$ cat src/rtl/register_file_pkg.sv
// Shared datapath constants: default widths and named architectural registers.
package register_file_pkg;

    localparam int DEF_DATA_W = 32;
    localparam int DEF_ADDR_W = 5;
    localparam int DEF_NREG   = 2 ** DEF_ADDR_W;

    localparam logic [4:0] REG_ZERO = 5'd0;
    localparam logic [4:0] REG_AT   = 5'd1;
    localparam logic [4:0] REG_V0   = 5'd2;
    localparam logic [4:0] REG_T1   = 5'd9;
    localparam logic [4:0] REG_SP   = 5'd29;
    localparam logic [4:0] REG_RA   = 5'd31;

    typedef logic [DEF_DATA_W-1:0] word_t;

endpackage

$ cat src/rtl/register_file_if.sv
// Write-back and operand-read bundle between the datapath and the register file.
interface register_file_if #(
    parameter int DATA_W = 32,
    parameter int ADDR_W = 5
);
    logic              reg_write;
    logic [ADDR_W-1:0] waddr;
    logic [DATA_W-1:0] wdata;
    logic [ADDR_W-1:0] raddr1;
    logic [ADDR_W-1:0] raddr2;
    logic [DATA_W-1:0] rdata1;
    logic [DATA_W-1:0] rdata2;

    modport master (
        output reg_write, waddr, wdata, raddr1, raddr2,
        input  rdata1, rdata2
    );

    modport slave (
        input  reg_write, waddr, wdata, raddr1, raddr2,
        output rdata1, rdata2
    );
endinterface

$ cat src/rtl/register_file_write_decoder.sv
// Enabled binary-to-one-hot write decoder; entry 0 ($zero) can never be selected.
module register_file_write_decoder #(
    parameter int ADDR_W = 5
) (
    input  logic                 en_i,
    input  logic [ADDR_W-1:0]    addr_i,
    output logic [2**ADDR_W-1:0] we_o
);

    always_comb begin
        we_o         = '0;
        we_o[addr_i] = en_i;
        we_o[0]      = 1'b0;
    end

endmodule

$ cat src/rtl/register_file.sv
// Two-read, one-write register file; combinational reads with no write bypass.
module register_file
    import register_file_pkg::*;
#(
    parameter int DATA_W = DEF_DATA_W,
    parameter int ADDR_W = DEF_ADDR_W
) (
    input  logic          clk_i,
    input  logic          rst_n_i,
    register_file_if.slave rf
);

    localparam int NREG = 2 ** ADDR_W;

    logic [NREG-1:0]   we_vec;
    logic [DATA_W-1:0] regs_q [NREG];
    logic [DATA_W-1:0] regs_d [NREG];

    register_file_write_decoder #(
        .ADDR_W (ADDR_W)
    ) u_write_decoder (
        .en_i   (rf.reg_write),
        .addr_i (rf.waddr),
        .we_o   (we_vec)
    );

    // Entry 0 is held at zero so it reduces to a constant.
    always_comb begin
        regs_d = regs_q;
        for (int i = 1; i < NREG; i++) begin
            if (we_vec[i]) begin
                regs_d[i] = rf.wdata;
            end
        end
        regs_d[0] = '0;
    end

    always_ff @(posedge clk_i) begin
        for (int i = 0; i < NREG; i++) begin
            if (!rst_n_i) begin
                regs_q[i] <= '0;
            end else begin
                regs_q[i] <= regs_d[i];
            end
        end
    end

    assign rf.rdata1 = (rf.raddr1 == '0) ? '0 : regs_q[rf.raddr1];
    assign rf.rdata2 = (rf.raddr2 == '0) ? '0 : regs_q[rf.raddr2];

endmodule

$ cat src/flat_wrapper.sv
// flat-port wrapper written by rule: the top's interface ports become plain ports
module register_file_flat import register_file_pkg::*;
#(
    parameter int DATA_W = DEF_DATA_W,
    parameter int ADDR_W = DEF_ADDR_W
)
  (clk_i, rst_n_i, rf_reg_write, rf_waddr, rf_wdata, rf_raddr1, rf_raddr2, rf_rdata1, rf_rdata2);
  register_file_if #(.DATA_W(DATA_W), .ADDR_W(ADDR_W)) rf_i ();
  input  logic clk_i;
  input  logic rst_n_i;
  input wire logic [$bits(rf_i.reg_write)-1:0] rf_reg_write;
  input wire logic [$bits(rf_i.waddr)-1:0] rf_waddr;
  input wire logic [$bits(rf_i.wdata)-1:0] rf_wdata;
  input wire logic [$bits(rf_i.raddr1)-1:0] rf_raddr1;
  input wire logic [$bits(rf_i.raddr2)-1:0] rf_raddr2;
  output wire logic [$bits(rf_i.rdata1)-1:0] rf_rdata1;
  output wire logic [$bits(rf_i.rdata2)-1:0] rf_rdata2;
  assign rf_i.reg_write = rf_reg_write;
  assign rf_i.waddr = rf_waddr;
  assign rf_i.wdata = rf_wdata;
  assign rf_i.raddr1 = rf_raddr1;
  assign rf_i.raddr2 = rf_raddr2;
  assign rf_rdata1 = rf_i.rdata1;
  assign rf_rdata2 = rf_i.rdata2;
  register_file #(.DATA_W(DATA_W), .ADDR_W(ADDR_W)) u_core (.clk_i(clk_i), .rst_n_i(rst_n_i), .rf(rf_i));
endmodule
$ cat config.mk
export PLATFORM = ihp-sg13g2
export DESIGN_NAME = register_file_flat
export DESIGN_NICKNAME = d
export VERILOG_FILES = /design/src/rtl/register_file_pkg.sv /design/src/rtl/register_file_if.sv /design/src/rtl/register_file_write_decoder.sv /design/src/rtl/register_file.sv /design/src/flat_wrapper.sv
export SDC_FILE = /design/constraint.sdc
export NUM_CORES = 2
export LEC_CHECK = 0
export ABC_AREA = 1
export BUFFER_PORTS_ARGS = -buffer_cell sg13g2_buf_2
export CORE_UTILIZATION = 31
export CTS_CLUSTER_DIAMETER = 60
export DETAILED_ROUTE_END_ITERATION = 12
export PLACE_DENSITY = 0.53
export SYNTH_ARGS = -nofsm -noshare
export SYNTH_HDL_FRONTEND = slang
export SYNTH_SLANG_ARGS = --single-unit
$ cat constraint.sdc
create_clock -name clk_i -period 0.8 [get_ports clk_i]
set_input_delay 0.04 -clock clk_i [delete_from_list [all_inputs] [get_ports clk_i]]
set_output_delay 0.04 -clock clk_i [all_outputs]
set_load 0.03 [all_outputs]
==> results.ini <==
[global_route]
grt-ovfl-total=0
antenna_found_initial=11
grt_pass1_wl_mm=566
grt_pass1_vias=69285
grt_max_degree=17
grtUsageTotal=0.115

[run_status]
status=finished with violations
violations=max-fanout violations, negative setup slack

[final_layout]
fill_cells=24600
largest_reg_flops=992
multi_input_comb_area_mm2=0.0530
regMostFlops=u_core.regs_q
nets=12450
fin_util=0.423
final_area_mm2=0.165
register_area_mm2=0.0489
layout_commonest_cell=nand2_1
largest_registers=u_core.regs_q (992)
syn_to_final_growth_pct=35.8
final_cell_mix=nand2_1, buf_1, o21ai_1
drive_gt1_frac=0.202

[critical_path]
worst_path_max_delay_cell=dfrbpq_2
cp_slowest_stage_delay_ns=0.20
cp-end-kind=register
crit_start=u_core.regs_q[682]
crit_required_ns=1.12
cp_common_cell=buf_1
path_class=reg -> reg
critical_path_arrival_ns=1.78
regToRegStartpoint=u_core.regs_q[682]
crit_fanout=2
startpoint_type=register
crit_chain=buf_8, inv_8, buf_1, buf_1, buf_1, buf_1, buf_1, buf_1, buf_1, buf_1, buf_1, buf_1, buf_1, buf_1, buf_2, buf_8, buf_8, a21oi_2

[pwr]
swShare=0.200
intPower_mw=117
switchingPower_mw=29.2
p_leak_nw=15200
power_mw=146
clkPwrFrac=0.421
seqPwrFrac=0.469
ir_drop_mv=39.4
p_per_area_mw_per_mm2=884
combinationalPowerShare=0.110

[timing]
min_period_over_period=1.83
fin_skew_ns=0
hold_viol=0
period_needed_ns=1.46
fin_hold_ws_ns=0.0956
rsz0062_at_grt=true
max_slew.worst_pin.slew_ns=0.326
drv_fanout=1
fmax_mhz=683
setup_viol=304
maxSlewViolCount=0
setup_slack_ns=-0.663
relSlewSlack=0.870

[floorplanning]
die_x_um=661
coreArea_mm2=0.390
die_y_um=661
nWellTaps=0
die-area_mm2=0.437
start_util=0.311
num_io_pins=114
rows=165

[min_path]
min_from=rst_n_i
worstHoldPathType=in -> reg

[placed_design]
dpl.hpwl_mm=307
gp_congestion=0.491
placedInstanceArea_mm2=0.148
io_buffers=113

[clocking]
htree_levels=5
clk_latency_ns=0.45
cts_tree=done
path_clk_slew_ns=0.02
cts_buffers=204
clock_path_buffers=4
cts_root_buffer=buf_16
clkSinkCount=992

[logic_synthesis]
ys_seq_elements=992
syn_inst=8985
yosysWarnings=1
yosysSeqAreaShare=0.400
synthDistinctLibCells=25
synthesis.area_mm2=0.121
syn-mean-instance-area_um2=13.5

[route]
route.detailed.drc=0
wire_per_inst_um=31.8
firstDrtPassIters=5
vias=72088
postRouteAntennaNets=0
drt-initial-drc-count=5072
drt_wl_total_mm=398
vias_per_cell=5.77

[job]
maxCapViolCount=0

-- kinds of logic (layout without fill, tap and decap cells) --
group / count (synthesis) / count (layout) / synth area share
and+or+nand+nor: 3499 / 3499 / 0.227
DFF: 992 / 992 / 0.400
AOI/OAI and AO/OA: 2582 / 2582 / 0.194
buffers and inverters: 1911 / 4429 / 0.179
other: 1 / 994 / 0.0000597
-- metal layers --
metal	track usage	vias up	wire length, um
Metal1	-	36000	-
Metal2	0.257	33243	187000
Metal3	0.201	2760	190000
Metal4	0.00427	85	20700
Metal5	0.0000232	-	632
-- through the flow --
step,TNS (ns),instances,worst slack (ns)
6_report,-83.64,12496,-0.663
5_1_grt,-85.80,12496,-0.914
4_1_cts,-143.52,12505,-0.856
3_5_place_dp,-438.19,12022,-0.909
3_3_place_gp,-372.57,12013,-0.763
2_1_floorplan,-0.441,9976,-0.0362
-- cell usage after synthesis (all sizes together) --
library cell | number | share of area
nand2 | 2149 | 0.13
nor3 | 51 | 0.0049
nand3 | 984 | 0.073
buf | 896 | 0.13
nor2b | 5 | 0.00037
and2 | 2 | 0.00015
dfrbpq | 992 | 0.40
a21oi | 1326 | 0.10
inv | 1015 | 0.046
o21ai | 1250 | 0.093
nor2 | 290 | 0.018
nand2b | 18 | 0.0013
tiehi | 1 | 0.000060
a22oi | 6 | 0.00054
-- layout make-up --
class	count	share of cell area
Antenna cell	2	0.0000660
Clock inverter	66	0.00286
Multi-Input combinational cell	6081	0.321
Sequential cell	992	0.296
Inverter	1015	0.0369
Clock buffer	234	0.0626
Tie cell	992	0.0437
Timing Repair Buffer	3114	0.236
-- critical path, delay by kind of cell (launching register included) --
family                 cells  cell delay, ns
AOI/OAI and AO/OA          1            0.05
buffers and inverters     17            1.08
DFF                        1            0.20
-- final timing paths --
path	endpoint	slack (ns)	cells after the start
hold / removal	u_core.regs_q[743]	0.1	5
hold reg to reg	u_core.regs_q[255]	0.29	2
setup reg to reg	u_core.regs_q[682]	-0.66	18
setup / recovery	u_core.regs_q[682]	-0.66	18
-- power groups by stage --
stage | Clock (mW) | Combinational [mW] | Sequential (mW)
floorplan | 0 | 8.60 | 68.7
global placement | 0 | 14.4 | 68.8
detailed placement | 0 | 14.5 | 68.8
CTS | 61.4 | 15.5 | 68.3
global route | 63.6 | 17.3 | 68.3
finish | 61.4 | 16.0 | 68.3
-- timing repair --
action / in CTS / in global routing
setup buffers: 130 / 51
hold buffers: 56 / 9
setup endpoints to repair: 130 / 366
gates resized for setup: 532 / 501
pin swaps: 310 / 329
endpoints found under the hold margin: 930 / 19
Note: power is estimated with default switching activity, not from simulation.
